`config.mk`:
```
export PLATFORM = asap7
export DESIGN_NAME = mcdp_multicycle_datapath
export DESIGN_NICKNAME = d
export VERILOG_FILES = /design/src/rtl/mcdp_pkg.sv /design/src/rtl/mcdp_alu.sv /design/src/rtl/mcdp_multicycle_datapath.sv
export SDC_FILE = /design/constraint.sdc
export NUM_CORES = 1
export LEC_CHECK = 0
export BUFFER_PORTS_ARGS = -buffer_cell BUFx2_ASAP7_75t_R
export CAP_MARGIN = 20
export CORE_ASPECT_RATIO = 1.75
export CORE_MARGIN = 1
export CORE_UTILIZATION = 50
export CORNER = BC
export DETAILED_ROUTE_END_ITERATION = 8
export PLACE_DENSITY = 0.69
export SLEW_MARGIN = 20
export SYNTH_ARGS = -nofsm -noshare
export SYNTH_HDL_FRONTEND = slang
export SYNTH_SLANG_ARGS = --single-unit
export TNS_END_PERCENT = 10
```
`constraint.sdc`:
```
# times in ps, capacitances in fF
create_clock -name Clock -period 422 [get_ports Clock]
set_input_delay 63.3 -clock Clock [delete_from_list [all_inputs] [get_ports Clock]]
set_output_delay 63.3 -clock Clock [all_outputs]
set_load 1 [all_outputs]
```
`src/rtl/mcdp_pkg.sv`:
```
// Shared encodings for the multi-cycle datapath: opcodes, functs, FSM states, ALU ops.
// Latency: n/a (constants and a pure helper function only).
// Backpressure: n/a.
package mcdp_pkg;

  // Major opcodes, IR[15:12]
  localparam logic [3:0] OP_RTYPE = 4'b0000;
  localparam logic [3:0] OP_ADDI  = 4'b0100;
  localparam logic [3:0] OP_LW    = 4'b0101;
  localparam logic [3:0] OP_SW    = 4'b0110;
  localparam logic [3:0] OP_BEQ   = 4'b0111;
  localparam logic [3:0] OP_BNE   = 4'b1000;
  localparam logic [3:0] OP_J     = 4'b1001;
  localparam logic [3:0] OP_HALT  = 4'b1111;

  // R-type function codes, IR[1:0]
  localparam logic [1:0] FN_ADD = 2'b00;
  localparam logic [1:0] FN_SUB = 2'b01;
  localparam logic [1:0] FN_AND = 2'b10;
  localparam logic [1:0] FN_OR  = 2'b11;

  typedef enum logic [2:0] {
    FETCH  = 3'd0,
    DECODE = 3'd1,
    EXEC   = 3'd2,
    MEM    = 3'd3,
    WB     = 3'd4,
    HALTED = 3'd5
  } state_e;

  typedef enum logic [1:0] {
    ALU_ADD = 2'b00,
    ALU_SUB = 2'b01,
    ALU_AND = 2'b10,
    ALU_OR  = 2'b11
  } alu_op_e;

  // Map an R-type funct field onto the ALU operation it selects.
  function automatic alu_op_e funct_to_alu_op(input logic [1:0] funct);
    alu_op_e op;
    case (funct)
      FN_SUB:  op = ALU_SUB;
      FN_AND:  op = ALU_AND;
      FN_OR:   op = ALU_OR;
      default: op = ALU_ADD;
    endcase
    return op;
  endfunction

endpackage

```
`src/rtl/mcdp_alu.sv`:
```
// Combinational ALU: ADD/SUB/AND/OR on DATA_W operands plus an a==b compare for branches.
// Latency: 0 cycles (purely combinational).
// Backpressure: none; result follows the inputs.
module mcdp_alu
  import mcdp_pkg::*;
#(
  parameter int DATA_W = 16
) (
  input  logic [DATA_W-1:0] a,
  input  logic [DATA_W-1:0] b,
  input  alu_op_e           op,
  output logic [DATA_W-1:0] y,
  output logic              eq
);

  // Select the arithmetic/logic result; arithmetic wraps at DATA_W bits.
  always_comb begin
    y = '0;
    case (op)
      ALU_ADD: y = a + b;
      ALU_SUB: y = a - b;
      ALU_AND: y = a & b;
      ALU_OR:  y = a | b;
      default: y = '0;
    endcase
  end

  assign eq = (a == b);

endmodule

```
`src/rtl/mcdp_multicycle_datapath.sv`:
```
// Multi-cycle datapath with internal FSM controller and one shared memory port; MCDP_JUMP_EN builds J.
// Latency: 2 (illegal) to 5 (LW) cycles per instruction, plus one cycle per memory wait cycle.
// Backpressure: mem_req/we/addr/wdata come from state registers and hold until mem_ready completes.
module mcdp_multicycle_datapath
  import mcdp_pkg::*;
#(
  parameter int          DATA_W   = 16,
  parameter int          ADDR_W   = 16,
  parameter int unsigned PC_RESET = 10
) (
  input  logic              Clock,
  input  logic              Resetn,
  output logic              mem_req,
  output logic              mem_we,
  output logic [ADDR_W-1:0] mem_addr,
  output logic [DATA_W-1:0] mem_wdata,
  input  logic              mem_ready,
  input  logic [DATA_W-1:0] mem_rdata,
  output logic              halted,
  output logic              illegal,
  output logic [ADDR_W-1:0] pc,
  output logic [3:0]        opcode
);

  localparam logic [ADDR_W-1:0] PC_INIT = ADDR_W'(PC_RESET);

  state_e              state_q, state_d;
  logic [ADDR_W-1:0]   pc_q;
  logic [15:0]         ir_q;
  logic [DATA_W-1:0]   a_q, b_q, alu_out_q, mdr_q;
  logic [DATA_W-1:0]   regs_q [4];
  logic                halted_q, illegal_q;
  // Low for the reset cycles so mem_req drops on the reset edge, high from the first edge after release.
  logic                run_q;

  // Instruction fields
  logic [3:0]          ir_op;
  logic [1:0]          rs, rt, rd, funct;
  logic [DATA_W-1:0]   imm_ext;
  logic [ADDR_W-1:0]   br_off, pc_plus2, br_tgt, eff_addr;
  logic                op_legal;

  // ALU hookup
  logic [DATA_W-1:0]   alu_b, alu_y;
  alu_op_e             alu_op;
  logic                alu_eq;
  logic                acc_done;
  logic [1:0]          wb_dst;
  logic [DATA_W-1:0]   wb_data;

  assign ir_op    = ir_q[15:12];
  assign rs       = ir_q[11:10];
  assign rt       = ir_q[9:8];
  assign rd       = ir_q[7:6];
  assign funct    = ir_q[1:0];
  assign imm_ext  = {{(DATA_W-8){ir_q[7]}}, ir_q[7:0]};
  assign br_off   = {{(ADDR_W-9){ir_q[7]}}, ir_q[7:0], 1'b0};
  assign pc_plus2 = pc_q + ADDR_W'(2);
  // pc_q already holds PC+2 of the branch when EXEC runs.
  assign br_tgt   = pc_q + br_off;
  assign eff_addr = ADDR_W'(alu_out_q);

  assign wb_dst   = (ir_op == OP_RTYPE) ? rd : rt;
  assign wb_data  = (ir_op == OP_LW) ? mdr_q : alu_out_q;

  // Decide which opcodes the core executes; anything else flags illegal and acts as a NOP.
  always_comb begin
    op_legal = 1'b0;
    case (ir_op)
      OP_RTYPE, OP_ADDI, OP_LW, OP_SW,
      OP_BEQ, OP_BNE, OP_HALT: op_legal = 1'b1;
`ifdef MCDP_JUMP_EN
      OP_J:                    op_legal = 1'b1;
`endif
      default:                 op_legal = 1'b0;
    endcase
  end

`ifdef MCDP_JUMP_EN
  logic [ADDR_W-1:0] jmp_tgt;
  // Keep the region bits of PC+2 above bit 12, replace the rest with the word offset from IR.
  assign jmp_tgt = (pc_q & ~ADDR_W'(13'h1FFF)) | ADDR_W'({ir_q[11:0], 1'b0});
`endif

  // Branches compare rs/rt, R-type uses rt, everything else adds the immediate.
  assign alu_b  = (ir_op == OP_RTYPE || ir_op == OP_BEQ || ir_op == OP_BNE) ? b_q : imm_ext;
  assign alu_op = (ir_op == OP_RTYPE) ? funct_to_alu_op(funct) : ALU_ADD;

  mcdp_alu #(
    .DATA_W (DATA_W)
  ) u_alu (
    .a  (a_q),
    .b  (alu_b),
    .op (alu_op),
    .y  (alu_y),
    .eq (alu_eq)
  );

  assign acc_done = mem_req & mem_ready;

  // FSM state register.
  always_ff @(posedge Clock) begin
    if (!Resetn) state_q <= FETCH;
    else         state_q <= state_d;
  end

  // Next state and memory port drive, derived only from state and registers (never from mem_ready).
  always_comb begin
    state_d   = state_q;
    mem_req   = 1'b0;
    mem_we    = 1'b0;
    mem_addr  = pc_q;
    mem_wdata = '0;
    case (state_q)
      FETCH: begin
        mem_req = run_q;
        if (run_q && mem_ready) state_d = DECODE;
      end
      DECODE: begin
        if (!op_legal)              state_d = FETCH;
        else if (ir_op == OP_HALT)  state_d = HALTED;
        else                        state_d = EXEC;
      end
      EXEC: begin
        if (ir_op == OP_LW || ir_op == OP_SW)           state_d = MEM;
        else if (ir_op == OP_RTYPE || ir_op == OP_ADDI) state_d = WB;
        else                                            state_d = FETCH;
      end
      MEM: begin
        mem_req  = run_q;
        mem_addr = eff_addr;
        if (ir_op == OP_SW) begin
          mem_we    = 1'b1;
          mem_wdata = b_q;
        end
        if (run_q && mem_ready) state_d = (ir_op == OP_SW) ? FETCH : WB;
      end
      WB:      state_d = FETCH;
      HALTED:  state_d = HALTED;
      default: state_d = FETCH;
    endcase
  end

  // Datapath registers: IR/PC on fetch, operands on decode, ALU result and PC redirect on exec, MDR, writeback.
  always_ff @(posedge Clock) begin
    if (!Resetn) begin
      pc_q      <= PC_INIT;
      ir_q      <= '0;
      a_q       <= '0;
      b_q       <= '0;
      alu_out_q <= '0;
      mdr_q     <= '0;
      halted_q  <= 1'b0;
      illegal_q <= 1'b0;
      run_q     <= 1'b0;
      for (int i = 0; i < 4; i++) regs_q[i] <= '0;
    end else begin
      run_q <= 1'b1;
      case (state_q)
        FETCH: begin
          if (acc_done) begin
            ir_q <= mem_rdata[15:0];
            pc_q <= pc_plus2;
          end
        end
        DECODE: begin
          a_q <= regs_q[rs];
          b_q <= regs_q[rt];
          if (!op_legal)             illegal_q <= 1'b1;
          else if (ir_op == OP_HALT) halted_q  <= 1'b1;
        end
        EXEC: begin
          alu_out_q <= alu_y;
          if ((ir_op == OP_BEQ && alu_eq) || (ir_op == OP_BNE && !alu_eq)) pc_q <= br_tgt;
`ifdef MCDP_JUMP_EN
          if (ir_op == OP_J) pc_q <= jmp_tgt;
`endif
        end
        MEM: begin
          if (acc_done && ir_op == OP_LW) mdr_q <= mem_rdata;
        end
        WB: begin
          regs_q[wb_dst] <= wb_data;
        end
        default: ;
      endcase
    end
  end

  assign halted  = halted_q;
  assign illegal = illegal_q;
  assign pc      = pc_q;
  assign opcode  = ir_q[15:12];

endmodule

```
======== After elaboration in Yosys (flattened, before gate mapping) ========
Memory sizes are Yosys's and may differ from the RTL's. A register that Yosys moved wholly into a read port is not among the register bits.
Cells that the tools add are included.
word-level totals
  input port bits ......................... 19
  memories ................................ 1
  RAM bits ................................ 64
  bits in registers ....................... 70
cells by class
  muxes and demuxes ....................... 32
  bitwise logic cells ..................... 4
  equal/unequal tests ..................... 22
  reductions and logical operators ........ 25
  add/subtract/negate cells ............... 4
memory list
  name    words  width  read ports  clocked after memory_dff  write ports  RTL line                        source
  regs_q  4      16     2           2                         4            mcdp_multicycle_datapath.sv:31  logic [DATA_W-1:0] regs_q [4];
operator list
  operator                                             count
  2-to-1 mux 16 bit                                    8
  case mux 16 bit (4 select lines)                     1
  adder 16 bit                                         2
  case mux 16 bit (2 select lines)                     1
  2-to-1 mux 3 bit                                     7
  adder 16 x 2 -> 16 bit, second input constant        1
  AND 16 bit                                           1
  equality test 16 bit                                 1
  equality test 4 x 3 -> 1 bit, second input constant  4
  OR 16 bit                                            1
  OR reduction 16 bit                                  1
  subtractor 16 bit                                    1
  case mux 3 bit (5 select lines)                      1
  2-to-1 mux 1 bit                                     10
  equality test 2 bit, second input constant           4
  equality test 4 bit, second input constant           2
  != test 2 bit, second input constant                 4
  AND reduction 2 bit                                  4
  OR reduction 7 bit                                   1
  equality test 3 x 2 -> 1 bit, second input constant  2
  equality test 3 bit, second input constant           2
  2-to-1 mux 2 bit                                     3
  case mux 2 bit (3 select lines)                      1
  AND reduction 3 bit                                  2
  other kinds (12)                                     22

======== Logic depth before layout (Yosys ltp) ========
Gate-level depths: netlist of run 1.
  depth in word-level cells ............... 10
  mapped depth ............................ 14

======== Cells and area by module ========
Synthesis of run 1 repeated with hierarchy kept, for this count alone.
second synthesis, totals
  cells, all modules ...................... 1450
  area, all modules ....................... 168.530 µm²
by module, submodules not included
  module                    sequential area each (µm²)  cells an instance  area each (µm²)  times used
  mcdp_multicycle_datapath  48.114                      1127               133.494          1
  mcdp_alu                  0.000                       323                35.036           1

======== Worst setup path after synthesis of run 1 ========
Ideal clock, no wire load.
  path type ............................... reg-to-reg
  start point ............................. register ir_q[12]
  end point ............................... register pc_q[12] (netlist: pc[12])
  stages on the path, launching flop included .. 13
  clock period less this slack ............ 354.6 ps
  setup slack ............................. 67.4 ps
  data arrival time ....................... 339.5 ps
  library setup time ...................... 15.1 ps
  data required time ...................... 406.9 ps
  path through ............................ DFFHQNx1 > BUFx3 > OA31x2 > BUFx3 > AOI211x1 > XNOR2x2 > AND4x1 > AND4x1 > AND3x1 > OR3x1 > BUFx3 > AND4x1 > AO21x1
between the ends
  longest elaborated chain between the ends .. 10
  elaborated cells on any way between the ends .. 13
  classes of those cells .................. eq/ne: 4; mux: 1; reduce/logical: 8
RTL lines
  element                                                                   RTL line                                                         source
  from (decl)                                                               mcdp_multicycle_datapath.sv:29                                   logic [15:0] ir_q;
  from (signal assigned)                                                    mcdp_multicycle_datapath.sv:162                                  ir_q <= mem_rdata[15:0];
  equality test 4 x 3 -> 1 bit / logical NOT 4 bit (equally long branches)  mcdp_multicycle_datapath.sv:86, mcdp_multicycle_datapath.sv:174
  logical OR 1 bit (2 in a row)                                             mcdp_multicycle_datapath.sv:86                                   assign alu_b = (ir_op == OP_RTYPE || ir_op == OP_BEQ || ir_op == OP_BNE) ? b_q : imm_ext;
  2-to-1 mux 16 bit                                                         mcdp_multicycle_datapath.sv:86
  equality test 16 bit                                                      mcdp_alu.sv:28                                                   assign eq = (a == b);
  logical NOT 1 bit                                                         mcdp_multicycle_datapath.sv:174                                  if ((ir_op == OP_BEQ && alu_eq) || (ir_op == OP_BNE && !alu_eq)) pc_q <= br_tgt;
  logical AND 1 bit                                                         mcdp_multicycle_datapath.sv:174
  logical OR 1 bit (*)                                                      mcdp_multicycle_datapath.sv:174
  != test 2 bit (no source line) (*)                                        --
  AND reduction 3 bit (no source line) (*)                                  --
  to (signal assigned)                                                      mcdp_multicycle_datapath.sv:163                                  pc_q <= pc_plus2;
  to (signal assigned)                                                      mcdp_multicycle_datapath.sv:174
  to (decl)                                                                 mcdp_multicycle_datapath.sv:28                                   logic [ADDR_W-1:0] pc_q;
Mark *: on every way between the ends. The rest lies on a longest branch, timed or not.
A chain may end at the register's enable or synchronous reset.

======== Final worst setup path of run 1 ========
  start point ............................. register ir_q[12]
  end point ............................... register pc_q[8] (netlist: pc[8])
The elaborated chain is that of the path after synthesis.

==> key figures, run 1 <==
Die
  • Core Rows: 91
  • Vert. Die Dim: between 20 and 30 um
  • Total I/O pin count: 75
  • Chip width: 16.2 um
  • Die area: 436 um2
  • CORE AREA: approximately 350 um2
  • Initial Utilization: 0.509

Yosys
  • XOR/XNOR Fraction of Synth Area: 0.0317
  • Post-synthesis simple-gate area fraction: 0.271
  • Syn Std Cell Area: 177 um2
  • Synth async-reset ratio: 0
  • Cell variety after synth: 39
  • Synth warn: 1
  • Post-synthesis average cell area: about 0.12 um2
  • Sequential area share after synthesis: 0.272
  • Top FF cell, synth: DFFHQNx1
  • Ranking of synthesized cells by area: DFFHQNx1 (27%), OA211x2 (11%), NAND2x1 (8.2%)
  • Synth Instances: around 1500
  • Synth top area share: 0.272
  • Main combinational cell family by area after synthesis: compound AO/OA/AOI/OAI gates
  • Yosys top cell by area: DFFHQNx1
  • Post-synthesis compound-gate area fraction: 0.305
  • FF+latch count, synth: ~170
  • Syn_nets: between 1500 and 2000
  • Adder-cell area share of the yosys netlist: 0.0313

Power
  • Peak supply drop: around 4.5 mV
  • Clock Power Share: 0.403
  • Comb pwr share: 0.233
  • Sw power: 548 uW
  • P_int: 1220 uW
  • Leak: approximately 0.14 uW
  • Sequential Power Share: 0.364
  • Pwr dens: a little over 9000 mW/mm2
  • Sw Share: 0.310

Worst hold path
  • Min-delay worst type: in -> reg

Global routing
  • GRT overflow: 0
  • Global-route wire length before repair: a little under 7000 um
  • Vias in the first global route: between 10000 and 15000
  • Largest net degree at the start of global routing: 75
  • Total track usage: 0.127

Worst setup path
  • CP arrival: about 450 ps
  • CP startpoint: ir_q[12]
  • Worst-path fanout max: 14
  • CP Capture Point: pc[8]
  • FF-to-FF path depth: 11
  • Worst Path Required: between 400 and 500 ps
  • Reg2reg setup slack: roughly 25 ps
  • CP endpoint kind: register
  • Capturing point of the worst reg2reg path: pc[8]
  • Crit Path Class: reg -> reg
  • Worst r2r src: ir_q[12]
  • Critical Path Source Type: register

Placed design
  • Count of input and output buffers: 73
  • Post-detailed-placement half-perimeter wirelength: about 3600 um
  • GPL Wtd Cong: approximately 0.61
  • Cell count after placement: ~1700

Route
  • Vias/cell: 8.27
  • Drt first pass iters: 4
  • Routed WL per cell: around 2.7 um
  • Vias: 14300
  • Drc violations: 0
  • Routed WL: 4710 um
  • Initial DRC Count: 325
  • Antenna Nets Post-Route: 0

Status
  • Status: complete, no violations

STA
  • RSZ-0062 raised after global routing: no
  • Hold Fails Final Rpt: 0
  • Final Cycle Share: 0.940
  • Pins Over Slew Limit: 0
  • Slew @ Worst Pin: 203 ps
  • Clk_skew: roughly 8 ps
  • Fmax: between 2000 and 3000 MHz
  • Setup-failing EPs final: 0
  • Slew Limit Headroom: 0.365
  • Tmin final: 397 ps
  • Total negative setup slack: 0 ps

Clock network
  • Hold_buf cts: 0
  • Skew-Pair Late Insertion Delay: between 60 and 70 ps
  • Clock sink count: 165
  • CTS tree: built
  • CTS Buffer Depth: 2
  • Root Buffer: BUFx8
  • CTS clock-pin slew for the worst setup and hold paths: roughly 12 ps
  • Total CTS buffers: 17
  • Post-CTS Setup Bufs: 0
  • H-tree depth: 4
  • Post-CTS sizing: 0

Finish
  • Post-layout util: 0.546
  • NumNets Final: ~1600
  • Finished Layout Cells: ~1700
  • Area growth syn-to-layout: 7.20%
  • Ant. Diodes: 0
  • Share of layout cells above drive strength 1: 0.348

Run
  • Max-cap violations: 0
## worst max-delay path: stages (launching register included)
cell and delay [ps]:
DFFHQNx1 60, NOR2x1 17, AND3x1 55, AOI221x1 41, XNOR2x2 34, AND4x1 24
AND4x1 33, AND3x1 23, OR3x1 30, BUFx3 26, AND4x1 23, AO21x1 13
## synth_stat cells, types with 19 or more instances
cell	count
AO32x1	19
OR3x1	68
OA211x2	161
OA21x2	64
OR2x2	40
AND2x2	45
NOR2x1	50
MAJx2	36
AO21x1	138
AND3x1	97
XNOR2x2	28
BUFx2	117
OAI21x1	31
NAND2x1	166
AND4x1	26
DFFHQNx1	165
INVx1	154
## flip-flops by register name, summed over array words and instances (netlist names)
register	cells
regs_q	64
pc	15
illegal	1
ir_q	16
mdr_q	16
run_q	1
state_q	3
a_q	16
halted	1
b_q	16
alu_out_q	16
## per-stage QoR
stage / setup slack [ps] / total power [uW] / area, um2 / hold slack (ps)
after CTS: 32.8 / 1770 / 190 / 19.9
after floorplan: 67.4 / 1010 / 177 / 44.6
final: 25.4 / 1770 / 190 / 22.0
after global placement: 36.0 / 1060 / 182 / 46.2
after detailed placement: 30.3 / 1070 / 182 / 47.1
after global routing: 20.0 / 1800 / 190 / 18.8
## how the worst min path moves through the flow
stage	cells after the start	slack, ps	from	end
finish	2	22	mem_rdata[6]	mdr_q[6]
global route	2	19	mem_rdata[15]	mdr_q[15]
CTS	2	20	mem_rdata[10]	mdr_q[10]
detailed placement	2	47	illegal	illegal
global placement	2	46	illegal	illegal
floorplan	2	45	halted	halted
## area by class of cell
cell class	count	area, um2
clock buffers	21	6.01
clock inverters	11	1.53
fillers	1885	158
inverters	157	6.91
multi-input cells	1086	113
flip-flops and latches	165	48.1
well taps	182	5.31
tie cells	1	0.0437
repair buffers	110	8.75
## kinds of logic after synthesis
group | Yosys count
XOR/XNOR | 35
AND/OR/NAND/NOR | 528
adder cells (fa/ha/maj) | 40
buffers and inverters | 278
AO/OA/AOI/OAI | 483
flip-flops | 165
other | 1
## routing by layer
layer	global-route usage	vias to the layer above	routed length [um]
M2	0.230	7842	1400
M5	0.0456	0	235
M6	0	0	0
M3	0.309	923	2710
M4	0.0206	149	355
M7	0	-	0
M1	-	5417	-
## power groups by stage
stage / sequential, uW / combinational (uW) / clock [uW]
global route: 644 / 423 / 734
finish: 643 / 412 / 712
floorplan: 643 / 370 / 0
detailed placement: 661 / 407 / 0
CTS: 643 / 407 / 715
global placement: 661 / 404 / 0
## cells in the final DEF (no fill, tap or decap), drive strengths merged, types with 7 or more instances in the layout
cell	n
OR5	7
AO221	13
XOR2	7
AND4	26
OR4	14
XNOR2	28
AOI22	8
NAND2	166
DFFHQN	165
AOI221	10
NAND3	7
AO21	138
BUF	131
AO32	19
OAI21	31
OR2	40
AOI21	14
OR3	69
INV	166
AND3	97
MAJ	36
AND2	45
NOR2	50
OA211	161
OA21	64
(Power assumes the default switching activity.)
==> run 2, diff against run 1 <==
--- a/config.mk
+++ b/config.mk
@@ -7,12 +7,14 @@
 export LEC_CHECK = 0
 export BUFFER_PORTS_ARGS = -buffer_cell BUFx2_ASAP7_75t_R
 export CAP_MARGIN = 20
+export CELL_PAD_IN_SITES_DETAIL_PLACEMENT = 0
+export CELL_PAD_IN_SITES_GLOBAL_PLACEMENT = 1
 export CORE_ASPECT_RATIO = 1.75
 export CORE_MARGIN = 1
-export CORE_UTILIZATION = 50
+export CORE_UTILIZATION = 49
 export CORNER = BC
 export DETAILED_ROUTE_END_ITERATION = 8
-export PLACE_DENSITY = 0.69
+export PLACE_DENSITY_LB_ADDON = 0.1
 export SLEW_MARGIN = 20
 export SYNTH_ARGS = -nofsm -noshare
 export SYNTH_HDL_FRONTEND = slang
==> run 2 against run 1 <==
Against the previous run: clock power up 8.7%; via count fell by 0.90%; final cell count up 0.17%; global-route usage increased by 0.52 points; critical path depth decreased by 1; worst hold slack lost 2.3 ps; clock skew fell by 2.6 ps; sequential cell count unchanged; die area is 1.8% higher; register-to-register slack improved by 4 ps; wire length up 5.5%; combinational power about the same; critical path type unchanged; critical endpoint is now alu_out_q[13]; highest routed layer unchanged.
==> key figures, run 2 (same netlist as run 1, synthesis figures left out) <==
Status
  • Status: complete, no violations (unchanged)

Worst setup path
  • CP startpoint: ir_q[12] (unchanged)
  • Worst Path Required: 473 ps (was 472 ps)
  • Critical Path Source Type: register (unchanged)
  • Worst r2r src: ir_q[12] (unchanged)
  • CP arrival: 444 ps (was 447 ps)
  • CP endpoint kind: register (unchanged)
  • Crit Path Class: reg -> reg (unchanged)
  • Worst-path fanout max: 16 (was 14)

STA
  • Final Cycle Share: 0.930 (was 0.940)
  • Pins Over Slew Limit: 0 (unchanged)
  • Slew Limit Headroom: 0.176 (was 0.365)
  • Total negative setup slack: 0 ps (unchanged)
  • Slew @ Worst Pin: 264 ps (was 203 ps)
  • Fmax: 2550 MHz (was 2520 MHz)
  • Hold Fails Final Rpt: 0 (unchanged)
  • Tmin final: 392 ps (was 397 ps)
  • Clk_skew: 5.40 ps (was 8.01 ps)
  • RSZ-0062 raised after global routing: no (unchanged)
  • Setup-failing EPs final: 0 (unchanged)

Die
  • Chip width: 16.4 um (was 16.2 um)
  • Vert. Die Dim: 27.1 um (was 26.9 um)
  • Total I/O pin count: 75 (unchanged)
  • CORE AREA: 355 um2 (was 348 um2)
  • Die area: 444 um2 (was 436 um2)
  • Initial Utilization: 0.498 (was 0.509)
  • Core Rows: 92 (was 91)

Placed design
  • GPL Wtd Cong: 0.607 (about the same)
  • Count of input and output buffers: 73 (unchanged)
  • Post-detailed-placement half-perimeter wirelength: 3760 um (was 3580 um)

Finish
  • # fillers: 2027 (was 1885)
  • Max reg flops: 64 (unchanged)
  • Most frequent cells in the layout: NAND2x1 (166), DFFHQNx1 (163), OA211x2 (161), INVx1 (154), AO21x1 (138) (unchanged)
  • Area growth syn-to-layout: 7.89% (was 7.20%)
  • Post-layout util: 0.537 (was 0.546)
  • NumNets Final: 1562 (was 1561)
  • Commonest non-fill, non-tap cell in the layout: NAND2x1 (unchanged)
  • Top reg by flops: regs_q (unchanged)
  • Share of layout cells above drive strength 1: 0.348 (about the same)
  • Ant. Diodes: 0 (unchanged)

Global routing
  • GRT overflow: 0 (unchanged)
  • Total track usage: 0.132 (was 0.127)
  • Vias in the first global route: 12600 (was 12700)
  • Largest net degree at the start of global routing: 133 (was 75)
  • Global-route wire length before repair: 7180 um (was 6930 um)

Clock network
  • Post-CTS sizing: 0 (unchanged)
  • CTS Buffer Depth: 2 (unchanged)
  • Hold_buf cts: 0 (unchanged)
  • CTS clock-pin slew for the worst setup and hold paths: 12 ps (about the same)
  • Post-CTS Setup Bufs: 0 (unchanged)
  • Skew-Pair Late Insertion Delay: 62 ps (was 64 ps)
  • Root Buffer: BUFx8 (unchanged)
  • Total CTS buffers: 17 (unchanged)
  • CTS tree: built (unchanged)
  • H-tree depth: 4 (unchanged)
  • Clock sink count: 165 (unchanged)

Power
  • Leak: 0.136 uW (was 0.135 uW)
  • Pwr dens: 9600 mW/mm2 (was 9320 mW/mm2)
  • Peak supply drop: 4.43 mV (was 4.53 mV)

Route
  • Routed WL: 4970 um (was 4710 um)
  • Initial DRC Count: 342 (was 325)
  • Routed WL per cell: 2.86 um (was 2.71 um)
  • Drc violations: 0 (unchanged)
  • Drt first pass iters: 6 (was 4)
  • Antenna Nets Post-Route: 0 (unchanged)
  • Vias/cell: 8.18 (was 8.27)
  • Vias: 14200 (was 14300)

Worst hold path
  • Min-delay worst type: in -> reg (unchanged)
  • Worst Hold Launch: Resetn (was mem_rdata[6])

Run
  • Max-cap violations: 0 (unchanged)
[run 2: worst paths after layout]
| kind | endpoint | slack, ps | cells after the start |
|---|---|---|---|
| worst max-delay path | alu_out_q[13] | 30 | 10 |
| worst min-delay path | run_q | 20 | 1 |
| worst max register to register | alu_out_q[13] | 30 | 10 |
| worst min register to register | illegal | 47 | 2 |
[run 2: per-stage QoR]
step                total power (uW)  setup slack, ps  hold WS, ps  cells  area, um2
floorplan                       1010             67.4         44.6   1530        177
CTS                             1830             33.1         20.0   1736        191
finish                          1830             29.6         19.6   1736        191
global route                    1870             20.8         18.3   1736        191
detailed placement              1070             29.8         46.8   1704        182
global placement                1070             33.6         46.4   1704        182
[run 2: area by class of cell]
| type | instances | area [um2] | area share |
|---|---|---|---|
| multi-input cells | 1086 | 113 | 0.592 |
| flip-flops and latches | 165 | 48.1 | 0.252 |
| repair buffers | 111 | 8.84 | 0.0463 |
| inverters | 157 | 6.91 | 0.0362 |
| clock buffers | 22 | 6.65 | 0.0348 |
| well taps | 184 | 5.37 | 0.0281 |
| clock inverters | 10 | 1.95 | 0.0102 |
| tie cells | 1 | 0.0437 | 0.000229 |
[run 2: report_power, final]
part	internal (uW)	switching, uW	total, uW
Combinational	184	230	414
Sequential	612	33.0	645
Clock	472	302	774
[run 2: per-layer routing]
| metal | wire, um | vias to the layer above | track usage |
|---|---|---|---|
| M7 | 0 | - | 0 |
| M6 | 0 | 0 | 0 |
| M5 | 195 | 0 | 0.0404 |
| M4 | 305 | 118 | 0.0196 |
| M3 | 2860 | 761 | 0.320 |
| M2 | 1610 | 7904 | 0.250 |
| M1 | - | 5419 | - |
[run 2: worst max-delay path: stages, from the launching register on]
cell and delay (ps):
DFFHQNx1 63, NAND3x1 22, OA31x2 44, AOI211x1 47, OA211x2 46, OR5x1 39, OA211x2 30, OA211x2 28
OA21x2 20, XOR2x2 23, AO32x1 18
